`config.mk`:
```
export PLATFORM = ihp-sg13g2
export DESIGN_NAME = c5_divider
export DESIGN_NICKNAME = d
export VERILOG_FILES = /design/src/rtl/c5_divider.sv
export SDC_FILE = /design/constraint.sdc
export NUM_CORES = 1
export LEC_CHECK = 0
export ABC_CLOCK_PERIOD_IN_PS = 4270
export BUFFER_PORTS_ARGS = -buffer_cell sg13g2_buf_2
export CAP_MARGIN = 20
export CORE_ASPECT_RATIO = 1.5
export CORE_MARGIN = 20
export CORE_UTILIZATION = 40
export CTS_BUF_LIST = sg13g2_buf_4 sg13g2_buf_8
export DETAILED_ROUTE_END_ITERATION = 12
export GPL_TIMING_DRIVEN = 0
export SYNTH_ARGS = -nofsm -noshare
export SYNTH_HDL_FRONTEND = slang
export SYNTH_SLANG_ARGS = --single-unit
```
`constraint.sdc`:
```
create_clock -name I_clk -period 4.27 [get_ports I_clk]
set_input_delay 1.0675 -clock I_clk [delete_from_list [all_inputs] [get_ports I_clk]]
set_output_delay 1.0675 -clock I_clk [all_outputs]
set_load 0.1 [all_outputs]
```
`src/rtl/c5_divider.sv`:
```
// rtl/c5_divider.sv - iterative radix-2 restoring divider, one quotient bit per clock.
// Optional feature macro: C5_DIVIDER_SIGNED_EN (signed operand support).
module c5_divider #(
  parameter int WIDTH = 32
) (
  input  logic             I_clk,
  input  logic             I_reset_n,
  input  logic             I_start,
  input  logic             I_signed,
  input  logic [WIDTH-1:0] I_a,
  input  logic [WIDTH-1:0] I_b,
  output logic             O_busy,
  output logic             O_done,
  output logic [WIDTH-1:0] O_quotient,
  output logic [WIDTH-1:0] O_remainder,
  output logic             O_div_zero
);

  localparam int CW = $clog2(WIDTH);

  typedef enum logic [1:0] {S_IDLE, S_CALC, S_FINISH} state_t;

  state_t           r_state;
  state_t           w_state_nxt;
  logic [CW-1:0]    r_count;
  logic [WIDTH-1:0] r_rem;
  logic [WIDTH-1:0] r_q;
  logic [WIDTH-1:0] r_div;
  logic [WIDTH-1:0] r_a;
  logic             r_done;
  logic             r_div_zero;
  logic [WIDTH-1:0] r_quotient;
  logic [WIDTH-1:0] r_remainder;

  logic             w_accept;
  logic [WIDTH:0]   w_shift;
  logic [WIDTH:0]   w_trial;
  logic [WIDTH-1:0] w_a_abs;
  logic [WIDTH-1:0] w_b_abs;
  logic [WIDTH-1:0] w_q_fix;
  logic [WIDTH-1:0] w_r_fix;

`ifdef C5_DIVIDER_SIGNED_EN
  logic r_neg_q;
  logic r_neg_r;
  logic w_a_neg;
  logic w_b_neg;

  assign w_a_neg = I_signed & I_a[WIDTH-1];
  assign w_b_neg = I_signed & I_b[WIDTH-1];
  assign w_a_abs = w_a_neg ? (~I_a + 1'b1) : I_a;
  assign w_b_abs = w_b_neg ? (~I_b + 1'b1) : I_b;
  assign w_q_fix = r_neg_q ? (~r_q + 1'b1) : r_q;
  assign w_r_fix = r_neg_r ? (~r_rem + 1'b1) : r_rem;

  always_ff @(posedge I_clk or negedge I_reset_n) begin
    if (!I_reset_n) begin
      r_neg_q <= 1'b0;
      r_neg_r <= 1'b0;
    end else if (w_accept) begin
      r_neg_q <= w_a_neg ^ w_b_neg;
      r_neg_r <= w_a_neg;
    end
  end
`else
  logic w_unused_signed;

  assign w_unused_signed = I_signed;
  assign w_a_abs         = I_a;
  assign w_b_abs         = I_b;
  assign w_q_fix         = r_q;
  assign w_r_fix         = r_rem;
`endif

  assign w_accept = (r_state == S_IDLE) && I_start;
  // Trial subtraction in WIDTH+1 bits: bit WIDTH set means a borrow occurred.
  assign w_shift  = {r_rem, r_q[WIDTH-1]};
  assign w_trial  = w_shift - {1'b0, r_div};

  always_comb begin
    w_state_nxt = r_state;
    case (r_state)
      S_IDLE:   if (I_start) w_state_nxt = S_CALC;
      S_CALC:   if (r_count == '0) w_state_nxt = S_FINISH;
      S_FINISH: w_state_nxt = S_IDLE;
      default:  w_state_nxt = S_IDLE;
    endcase
  end

  always_ff @(posedge I_clk or negedge I_reset_n) begin
    if (!I_reset_n) begin
      r_state     <= S_IDLE;
      r_count     <= '0;
      r_rem       <= '0;
      r_q         <= '0;
      r_div       <= '0;
      r_a         <= '0;
      r_done      <= 1'b0;
      r_div_zero  <= 1'b0;
      r_quotient  <= '0;
      r_remainder <= '0;
    end else begin
      r_state <= w_state_nxt;
      r_done  <= (r_state == S_FINISH);
      case (r_state)
        S_IDLE: begin
          if (I_start) begin
            r_count <= CW'(WIDTH - 1);
            r_rem   <= '0;
            r_q     <= w_a_abs;
            r_div   <= w_b_abs;
            r_a     <= I_a;
          end
        end
        S_CALC: begin
          r_count <= r_count - 1'b1;
          if (!w_trial[WIDTH]) begin
            r_rem <= w_trial[WIDTH-1:0];
            r_q   <= {r_q[WIDTH-2:0], 1'b1};
          end else begin
            r_rem <= w_shift[WIDTH-1:0];
            r_q   <= {r_q[WIDTH-2:0], 1'b0};
          end
        end
        S_FINISH: begin
          // A zero divisor bypasses the sign fixup: all-ones quotient, dividend as remainder.
          if (r_div == '0) begin
            r_quotient  <= '1;
            r_remainder <= r_a;
            r_div_zero  <= 1'b1;
          end else begin
            r_quotient  <= w_q_fix;
            r_remainder <= w_r_fix;
            r_div_zero  <= 1'b0;
          end
        end
        default: ;
      endcase
    end
  end

  assign O_busy      = (r_state != S_IDLE);
  assign O_done      = r_done;
  assign O_quotient  = r_quotient;
  assign O_remainder = r_remainder;
  assign O_div_zero  = r_div_zero;

endmodule

```
Word level (Yosys, flattened, before mapping) --
Index checks and enable logic that the tools add are counted.
Cells by class: add/subtract/negate cells 2, equality and inequality tests 4, mux-type cells 14, reduce and logical (&&, ||, !) cells 8
Operators with widths (number):
- $mux 32 | 5
- $pmux 32 s2 | 2
- $sub 33x32->33 | 1
- $logic_not 32->1 | 1
- $pmux 5 s2 | 1
- $reduce_and 2->1 | 3
- $logic_not 5->1 | 1
- $mux 5 | 1
- $sub 5x1->5 const B | 1
- $mux 2 | 2
- $ne 2x2->1 const B | 2
- $pmux 2 s2 | 1
- $reduce_bool 2->1 | 2
- $eq 2x1->1 const B | 1
- $eq 2x2->1 const B | 1
- $logic_not 2->1 | 1
- $mux 1 | 2
Word-level totals: output and inout bits 67, register bits 201

Depth between registers and ports, before layout --
Gate-level depths: netlist (run 1).
word-level depth 3, depth in mapped cells 17, mapped depth without buffers 12

Worst setup path after synthesis (run 1) --
No wires, ideal clock.
path type in2reg, start point input I_start, end point register r_div[31], cell stages on the path 6, required time 4148 ps, slack 2197 ps, data arrival time 1951 ps, path through buf_1 nor2b_1 nor2b_1 buf_1 buf_1 mux2_1
Between the ends: longest elaborated chain between the ends 1
Ends and longest elaborated chain:
- from (decl) | line 8 | input logic I_start,
- $reduce_and 2->1 (no source line)
- to (signal assigned) | line 111 | r_div <= w_b_abs;
- to (decl) | line 28 | logic [WIDTH-1:0] r_div;
No other way between the ends. A chain may end at the register's enable or synchronous reset.

Worst setup path after layout (run 1) --
start point register r_rem[10], end point register r_rem[10]
Between the ends: longest elaborated chain between the ends 3
Ends and longest elaborated chain:
- from (decl) | line 26 | logic [WIDTH-1:0] r_rem;
- from (signal assigned) | line 118 | r_rem <= w_trial[WIDTH-1:0];
- from (signal assigned) | line 121 | r_rem <= w_shift[WIDTH-1:0];
- $sub 33x32->33 | line 78 | assign w_trial = w_shift - {1'b0, r_div};
- $mux 32 | line 117 | if (!w_trial[WIDTH]) begin
- $pmux 32 s2 | line 105 | case (r_state)
No other way between the ends.

==> results of run 1 <==
[cells in the final DEF (no fill, tap or decap), types with 44 or more instances in the layout]
cell type | netlist | routed
nand3_1 | 57 | 57
a21oi_1 | 67 | 67
dfrbpq_1 | 201 | 201
a22oi_1 | 53 | 53
o21ai_1 | 200 | 200
nor2b_1 | 91 | 91
nand2_1 | 126 | 126
buf_2 | 17 | 149
inv_1 | 79 | 80
buf_1 | 93 | 210
buf_8 | 11 | 44
nor2_1 | 48 | 48
[layer usage]
layer,track usage,routed length (µm),up-vias
Metal5,0,38,-
Metal4,0.01513,5800,6
Metal3,0.1210,19310,568
Metal2,0.2749,27680,4806
Metal1,-,-,5213
[power groups by stage]
stage          Clock, W  Combinational, W  Sequential, W
3_5_place_dp          0           0.00409        0.00384
6_report        0.00107           0.00414        0.00382
4_1_cts         0.00107           0.00411        0.00382
3_3_place_gp          0           0.00381        0.00385
2_1_floorplan         0           0.00283        0.00396
5_1_grt         0.00114           0.00452        0.00387
[final cells by class]
class | instances | area (µm²)
clock buffers | 33 | 778.4
inverters | 80 | 437.3
multi-input cells | 888 | 8840
fillers | 3015 | 26780
flip-flops and latches | 201 | 9847
clock inverters | 2 | 23.59
repair buffers | 249 | 2047
plain buffers | 125 | 1147
[sequential cells by signal (all words and copies together) (netlist names)]
signal	cells
O_div_zero	1
O_done	1
O_quotient	32
O_remainder	32
r_a	32
r_count	5
r_div	32
r_q	32
r_rem	32
r_state	2
[through the flow]
stage                     total power, W  instances  cell area [µm²]  hold WS [ns]    util
final                           0.009026       1578            23120        0.2819  0.4633
after global routing            0.009525       1578            23120        0.2938  0.4633
after CTS                       0.008996       1578            23120        0.2856  0.4633
after detailed placement        0.007938       1543            22320        0.2757  0.4472
after global placement          0.007662       1426            21470        0.2737  0.4302
after floorplan                 0.006790       1294            20270        0.2695       -
[cells in the mapped netlist, types with 3 or more instances]
cell type and number:
o21ai_1 200, nor2_1 48, xor2_1 12, nor2b_1 91, or3_1 3, nand3_1 57
nor2b_2 3, buf_1 93, a22oi_1 53, nor3_1 18, nor4_2 3, dfrbpq_1 201
nand4_1 23, and2_1 10, mux2_1 41, or4_1 31, nand2b_1 25, a221oi_1 12
inv_1 79, nand2_1 126, or2_1 7, nand3b_1 3, buf_8 11, a21oi_1 67
nor4_1 18, a21o_1 10, xnor2_1 21, buf_4 4, buf_2 17
[critical path: cells and delay by family (launching register included)]
family                 cells  cell delay, ns
and+or+nand+nor            8            1.52
AOI/OAI and AO/OA          3            0.40
buffers and inverters      8            1.17
DFF                        1            0.17
[cells by family after synthesis]
group | synth area share
multiplexers | 0.03670
buffers and inverters | 0.07815
AO/OA/AOI/OAI | 0.1635
flip-flops | 0.4858
AND/OR/NAND/NOR | 0.2122
XOR/XNOR | 0.02363
[path summary, 6_finish.rpt]
check / cells past startpoint / end / from / slack [ns]
worst max register to register: 19 / r_rem[10] / r_rem[10] / 0.87
worst max-delay path: 19 / r_rem[10] / r_rem[10] / 0.87
min in group asynchronous: 3 / r_div[28] / I_reset_n / 1.32
worst min register to register: 2 / O_remainder[2] / O_remainder[2] / 0.28
worst min-delay path: 2 / O_remainder[2] / O_remainder[2] / 0.28
max in group asynchronous: 5 / O_remainder[1] / I_reset_n / 2.37
==> impl_metrics.tcl, run 1 <==
set metrics [dict create \
    status "finished, final reports clean" \
    arrival_ns 3.56 \
    fin_skew_ns 0.01698 \
    power_density_nw_per_um2 390.4 \
    io_pins 135 \
    tns_ns 0 \
    netlist.area_leader.share 0.4858 \
    ir_drop_mv 10.70 \
    critical_path_peak_fanout 8 \
    gp_congestion 0.5093 \
    drc 0 \
    ys_types 34 \
    clock_power_share 0.118 \
    via_per_inst 6.713 \
    p_int_w 0.005855 \
    postRouteAntennaNets 0 \
    first_pass_iters 5 \
    grt_overflow 0 \
    path_cells "buf_4 -> buf_1 -> nor2b_1 -> nor3_2 -> inv_1 -> nor3_1 -> nand3b_1 -> a22oi_1 -> or3_2 -> a21o_1 -> a22oi_1 -> nor4_2 -> buf_8 -> buf_8 -> buf_1 -> buf_8 -> buf_1 -> nand2_1 -> nand3_1" \
    die-area_um2 70660 \
    hold_violations 0 \
    rows 72 \
    areaGrowthSynthToFinish_pct 14.05 \
    drt-total-wl_um 52820 \
    p_sw_w 0.003170 \
    period_needed_ns 3.402 \
    crit_path_max_incr_delay_ns 0.39 \
    htree_num_levels 2 \
    io_buffers 132 \
    grtUsageTotal 0.09754 \
    start_util 0.4062 \
    synth.cell_area_um2 20270 \
    synthCells 1294 \
    clk_latency_ns 0.28 \
    crit_type "reg -> reg" \
    setup_viol 0 \
    tapCellCount 0 \
    synth.area.top_cells "dfrbpq_1 49%, o21ai_1 9.0%, nand2_1 4.5%" \
    worst_setup_path_start_kind "flop" \
    clockBufferDepth 3 \
    syn_avg_cell_area_um2 15.66 \
    routedWlPerCell_um 33.47 \
    core_um2 49900 \
    nNetsFinal 1644 \
    detail_route.iter0.violations 783 \
    num_vias 10590 \
    antenna_found_initial 0 \
    postCtsHoldBufs 0 \
    antenna_cells 0 \
    power_leakage_nw 1786 \
    rsz0062_at_grt "no" \
    grt_pass1_wl_um 77030 \
    ys_ff_latch 201 \
    sw_frac_of_total 0.3512 \
    maxCapViolCount 0 \
    first_global_vias 9956 \
    clkTransAtPathRegs_ns 0.03 \
    cts_tree "done" \
    cts_root_buf "buf_8" \
    ctsResizeCount 0 \
    numClockSinks 201 \
    pwr-share-comb 0.459 \
    layout-drive-gt1-share 0.1324 \
    die_y_um 315.7 \
    syn-num-nets 1362 \
    cp-end-kind "flop" \
    yosysSeqAreaShare 0.4858 \
    grt_max_degree 9 \
    period_share 0.7967 \
    slew_violations 0 \
    synth_flop_cell "dfrbpq_1" \
    crit_required_ns 4.42 \
    synth_top_area_cell "dfrbpq_1" \
    pwr-share-seq 0.423 \
    die_w_um 223.8 \
    drv_fanout 0 \
    postCtsSetupRepairBufs 0 \
    cts_buffers 31 \
    worst_pin_slew_ns 0.3384 \
    dpl.hpwl_um 43520 \
    slowest_stage "nand3b_1" \
    yosys_warnings 1 \
    hold_class "reg -> reg" \
    slew_headroom 0.8651 \
    worst_slack_ns 0.8681 \
    max_freq_mhz 294.0 \
    pre_cts_ws_ns 0.9068 \
]
Power figures use the tool's default switching activity.
==> run 2, diff against run 1 <==
- ABC_CLOCK_PERIOD_IN_PS: 4270 -> 3500
- clock period: 4.27 -> 3.5 ns (I/O delays scaled with it)
==> run 2 against run 1 <==
Net effect: fmax is 4.7% higher; sequential share of layout area hardly changed; combinational power is 23% higher; non-clock buffer count is 2 higher; critical path type unchanged; largest power group unchanged.
==> impl_metrics.tcl, run 2 (synthesis gave the netlist of run 1 again) <==
set metrics [dict create \
    arrival_ns 3.40 \
    cp-end-kind "flop" \
    numClockSinks 201 \
    status "finished, final reports clean" \
    fillCellCount 3014 \
    cts_tree "done" \
    power_leakage_nw 1785 \
    gp_congestion 0.5093 \
    multi_input_area_um2 8840 \
    critical_path_peak_fanout 8 \
    seq_area_um2 9847 \
    drc 0 \
    worst_pin_slew_ns 0.3564 \
    grt_max_degree 9 \
    clk_latency_ns 0.28 \
    htree_num_levels 2 \
    drt-total-wl_um 52930 \
    period_share 0.9285 \
    antenna_cells 0 \
    period_needed_ns 3.250 \
    crit_type "reg -> reg" \
    ff2ff_path_depth 20 \
    die_y_um 315.7 \
    layout_common_cells "211 x buf_1, 201 x dfrbpq_1, 200 x o21ai_1, 149 x buf_2, 126 x nand2_1" \
    fin_skew_ns 0.01612 \
    cts_buffers 31 \
    final_common_cell "buf_1" \
    antenna_found_initial 0 \
    start_util 0.4062 \
    grt_pass1_wl_um 77030 \
    layout-drive-gt1-share 0.1329 \
    tapCellCount 0 \
    areaGrowthSynthToFinish_pct 14.16 \
    num_vias 10680 \
    detail_route.iter0.violations 787 \
    holdPathStages 2 \
    hold_class "reg -> reg" \
    setup_viol 0 \
    via_per_inst 6.760 \
    die_w_um 223.8 \
    slew_violations 0 \
    postRouteAntennaNets 0 \
    die-area_um2 70660 \
    maxCapViolCount 0 \
    first_pass_iters 5 \
    cts_root_buf "buf_8" \
    slew_headroom 0.8579 \
    rsz0062_at_grt "no" \
    nNetsFinal 1646 \
    worst_slack_ns 0.2501 \
    grtUsageTotal 0.09754 \
    routedWlPerCell_um 33.50 \
    clkTransAtPathRegs_ns 0.03 \
    io_pins 135 \
    clockBufferDepth 3 \
    core_um2 49900 \
    max_freq_mhz 307.7 \
    dpl.hpwl_um 43520 \
    ctsResizeCount 0 \
    hold_violations 0 \
    pre_cts_ws_ns 0.1368 \
    rows 72 \
    worst_setup_path_start_kind "flop" \
    drv_fanout 0 \
    io_buffers 132 \
    power_density_nw_per_um2 477.0 \
    grt_overflow 0 \
    ir_drop_mv 13.67 \
    crit_required_ns 3.65 \
    utilization 0.4637 \
    first_global_vias 9956 \
]
==> run 2: cell types whose count changed in the layout (fill, tap and decap cells not counted) <==
cell | previous run | this run
buf_1 | 210 | 211
buf_4 | 4 | 5
==> run 2: power by group <==
| part | internal (W) | switching, W |
|---|---|---|
| Clock | 0.000701 | 0.000598 |
| Combinational | 0.00210 | 0.00298 |
| Sequential | 0.00435 | 0.000313 |
==> run 2: layout make-up <==
class / instances / share of cell area
Buffer: 125 / 0.04955
Multi-Input combinational cell: 888 / 0.3820
Inverter: 80 / 0.01890
Timing Repair Buffer: 251 / 0.08938
Clock buffer: 33 / 0.03364
Clock inverter: 2 / 0.001019
Sequential cell: 201 / 0.4255
==> run 2: critical path, cell delays in order, from the launching register on <==
cell	delay, ns
dfrbpq_1	0.17
buf_4	0.09
buf_1	0.19
nor2b_1	0.15
nor3_2	0.12
inv_1	0.05
nor3_1	0.31
nand3b_1	0.16
buf_4	0.12
a22oi_1	0.13
or3_2	0.16
a21o_1	0.10
a22oi_1	0.09
nor4_2	0.23
buf_8	0.15
buf_8	0.08
buf_1	0.25
buf_8	0.16
buf_1	0.23
nand2_1	0.10
nand3_1	0.07
==> run 2: worst paths after layout <==
kind	from	end	slack, ns
min in group asynchronous	I_reset_n	O_remainder[31]	1.14
max in group asynchronous	I_reset_n	O_remainder[1]	1.80
hold reg to reg	O_remainder[2]	O_remainder[2]	0.28
setup / recovery	r_rem[10]	r_rem[10]	0.25
setup reg to reg	r_rem[10]	r_rem[10]	0.25
hold / removal	O_remainder[2]	O_remainder[2]	0.28
==> run 2: layer usage <==
layer | routed length, µm | vias up | track usage
Metal1 | - | 5217 | -
Metal2 | 28060 | 4881 | 0.2749
Metal3 | 19310 | 579 | 0.1210
Metal4 | 5520 | 4 | 0.01513
Metal5 | 30 | - | 0
==> run 2: through the flow <==
stage	total power [W]	instance area, µm²	hold slack, ns	cells	setup TNS (ns)
after floorplan	0.008284	20270	0.2695	1294	0
after global routing	0.01162	23140	0.2938	1580	0
after global placement	0.009348	21470	0.2737	1426	-7.015
after detailed placement	0.009684	22320	0.2757	1543	0
final	0.01104	23140	0.2819	1580	0
after CTS	0.01098	23120	0.2856	1578	0
==> run 2: repair_timing <==
item	CTS	global route
setup buffers	0	2
hold buffers	0	0
setup endpoints to repair	0	8
==> run 3, diff against run 2 <==
- CORE_MARGIN: 20 -> 25
- PLACE_DENSITY_LB_ADDON: default -> 0.1
==> run 3 against run 2 <==
Net effect: worst setup slack better by 0.064 ns; via count down 1.5%; clock skew up 0.0018 ns; routed wire length up 4.1%; power up 0.35%; cell area about the same; clock-buffer cell count unchanged; cell count down 0.19%; critical path type unchanged.
==> impl_metrics.tcl, run 3 (synthesis gave the netlist of run 1 again) <==
set metrics [dict create \
    htree_num_levels 2 \
    hold_violations 0 \
    crit_type "reg -> reg" \
    gp_congestion 0.5206 \
    ir_drop_mv 7.013 \
    rows 72 \
    num_vias 10530 \
    layout_common_cells "208 x buf_1, 201 x dfrbpq_1, 200 x o21ai_1, 149 x buf_2, 126 x nand2_1" \
    p_total_w 0.01108 \
    clock_power_share 0.118 \
    layout-drive-gt1-share 0.1332 \
    cts_buffers 31 \
    cts_tree "done" \
    core_um2 49900 \
    areaGrowthSynthToFinish_pct 14.05 \
    status "finished, final reports clean" \
    cts_root_buf "buf_8" \
    detail_route.iter0.violations 741 \
    clk_latency_ns 0.29 \
    antenna_cells 0 \
    final_area_um2 23120 \
    power_density_nw_per_um2 479.1 \
    fin_skew_ns 0.01791 \
    grt_overflow 0 \
    cp-end-kind "flop" \
    critical_path_peak_fanout 8 \
    pwr-share-seq 0.421 \
    worst_pin_slew_ns 0.3875 \
    die_y_um 325.7 \
    numClockSinks 201 \
    io_pins 135 \
    via_per_inst 6.674 \
    setup_viol 0 \
    die-area_um2 76150 \
    slew_violations 0 \
    antenna_found_initial 0 \
    seq_area_um2 9847 \
    multi_input_area_um2 8840 \
    arrival_ns 3.35 \
    slew_headroom 0.8455 \
    sw_frac_of_total 0.3547 \
    die_w_um 233.8 \
    drv_fanout 0 \
    grt_max_degree 9 \
    grt_pass1_wl_um 79410 \
    grtUsageTotal 0.09417 \
    hold_class "reg -> reg" \
    first_pass_iters 4 \
    start_util 0.4062 \
    clkTransAtPathRegs_ns 0.04 \
    postRouteAntennaNets 0 \
    tapCellCount 0 \
    first_global_vias 10050 \
    final_common_cell "buf_1" \
    period_share 0.9104 \
    io_buffers 132 \
    routedWlPerCell_um 34.93 \
    drt-total-wl_um 55090 \
    worst_setup_path_start_kind "flop" \
    pwr-share-comb 0.461 \
    p_int_w 0.007145 \
    crit_required_ns 3.67 \
    clockBufferDepth 3 \
    period_needed_ns 3.186 \
    p_sw_w 0.003928 \
    postPlaceCellArea_um2 22300 \
    power_leakage_nw 1775 \
    ctsResizeCount 0 \
    max_freq_mhz 313.9 \
    nNetsFinal 1643 \
    fillCellCount 3058 \
    maxCapViolCount 0 \
    rsz0062_at_grt "no" \
    drc 0 \
    dpl.hpwl_um 44870 \
]
[run 3: cell types whose count changed in the layout (fill, tap and decap cells not counted)]
| cell | change |
|---|---|
| buf_1 | -3 |
[run 3: cell type report]
class,instances,area share
flip-flops and latches,201,0.4259
multi-input cells,888,0.3824
repair buffers,248,0.08853
plain buffers,125,0.04960
clock buffers,33,0.03367
inverters,80,0.01891
clock inverters,2,0.001020
[run 3: per-layer routing]
layer   track usage  share of wire  wire length, µm
Metal2       0.2535           0.54            29510
Metal5            0              0                0
Metal3       0.1267           0.39            21300
Metal4      0.01070          0.078             4271
[run 3: through the flow]
| step | setup slack [ns] | cells | hold WS, ns | utilization | setup TNS, ns |
|---|---|---|---|---|---|
| 2_1_floorplan | 1.492 | 1294 | 0.2695 | - | 0 |
| 6_report | 0.3138 | 1577 | 0.2850 | 0.4633 | 0 |
| 3_3_place_gp | -0.2534 | 1426 | 0.2718 | 0.4302 | -26.16 |
| 3_5_place_dp | 0.1493 | 1541 | 0.2766 | 0.4469 | 0 |
| 4_1_cts | 0.1263 | 1576 | 0.2866 | 0.4630 | 0 |
| 5_1_grt | 0.09233 | 1577 | 0.2999 | 0.4633 | 0 |
[run 3: power by group through the flow]
stage	clock [W]	sequential [W]	combinational, W
final	0.00130	0.00467	0.00511
after global routing	0.00140	0.00473	0.00558
after CTS	0.00132	0.00467	0.00507
after detailed placement	0	0.00469	0.00504
after global placement	0	0.00471	0.00474
after floorplan	0	0.00483	0.00345
[run 3: repair_timing]
item / CTS / global route
setup endpoints to repair: 0 / 8
hold buffers: 0 / 0
setup buffers: 0 / 1
[run 3: final timing paths]
kind / depth (start not counted) / endpoint / start / slack [ns]
hold reg to reg: 2 / O_remainder[24] / O_remainder[24] / 0.29
setup reg to reg: 20 / r_rem[29] / r_rem[10] / 0.31
setup / recovery: 20 / r_rem[29] / r_rem[10] / 0.31
min in group asynchronous: 3 / r_rem[3] / I_reset_n / 1.16
hold / removal: 2 / O_remainder[24] / O_remainder[24] / 0.29
max in group asynchronous: 5 / O_quotient[28] / I_reset_n / 1.65
[run 3: worst max-delay path: stages, from the launching register on]
cell,delay (ns)
dfrbpq_1,0.17
buf_4,0.09
buf_1,0.16
nor2b_1,0.14
nor3_2,0.12
inv_1,0.05
nor3_1,0.33
nand3b_1,0.16
buf_4,0.12
a22oi_1,0.11
or3_2,0.16
a21o_1,0.10
a22oi_1,0.09
nor4_2,0.20
buf_8,0.14
buf_8,0.08
buf_1,0.24
buf_8,0.15
buf_1,0.26
nand2_1,0.11
nand3_1,0.06
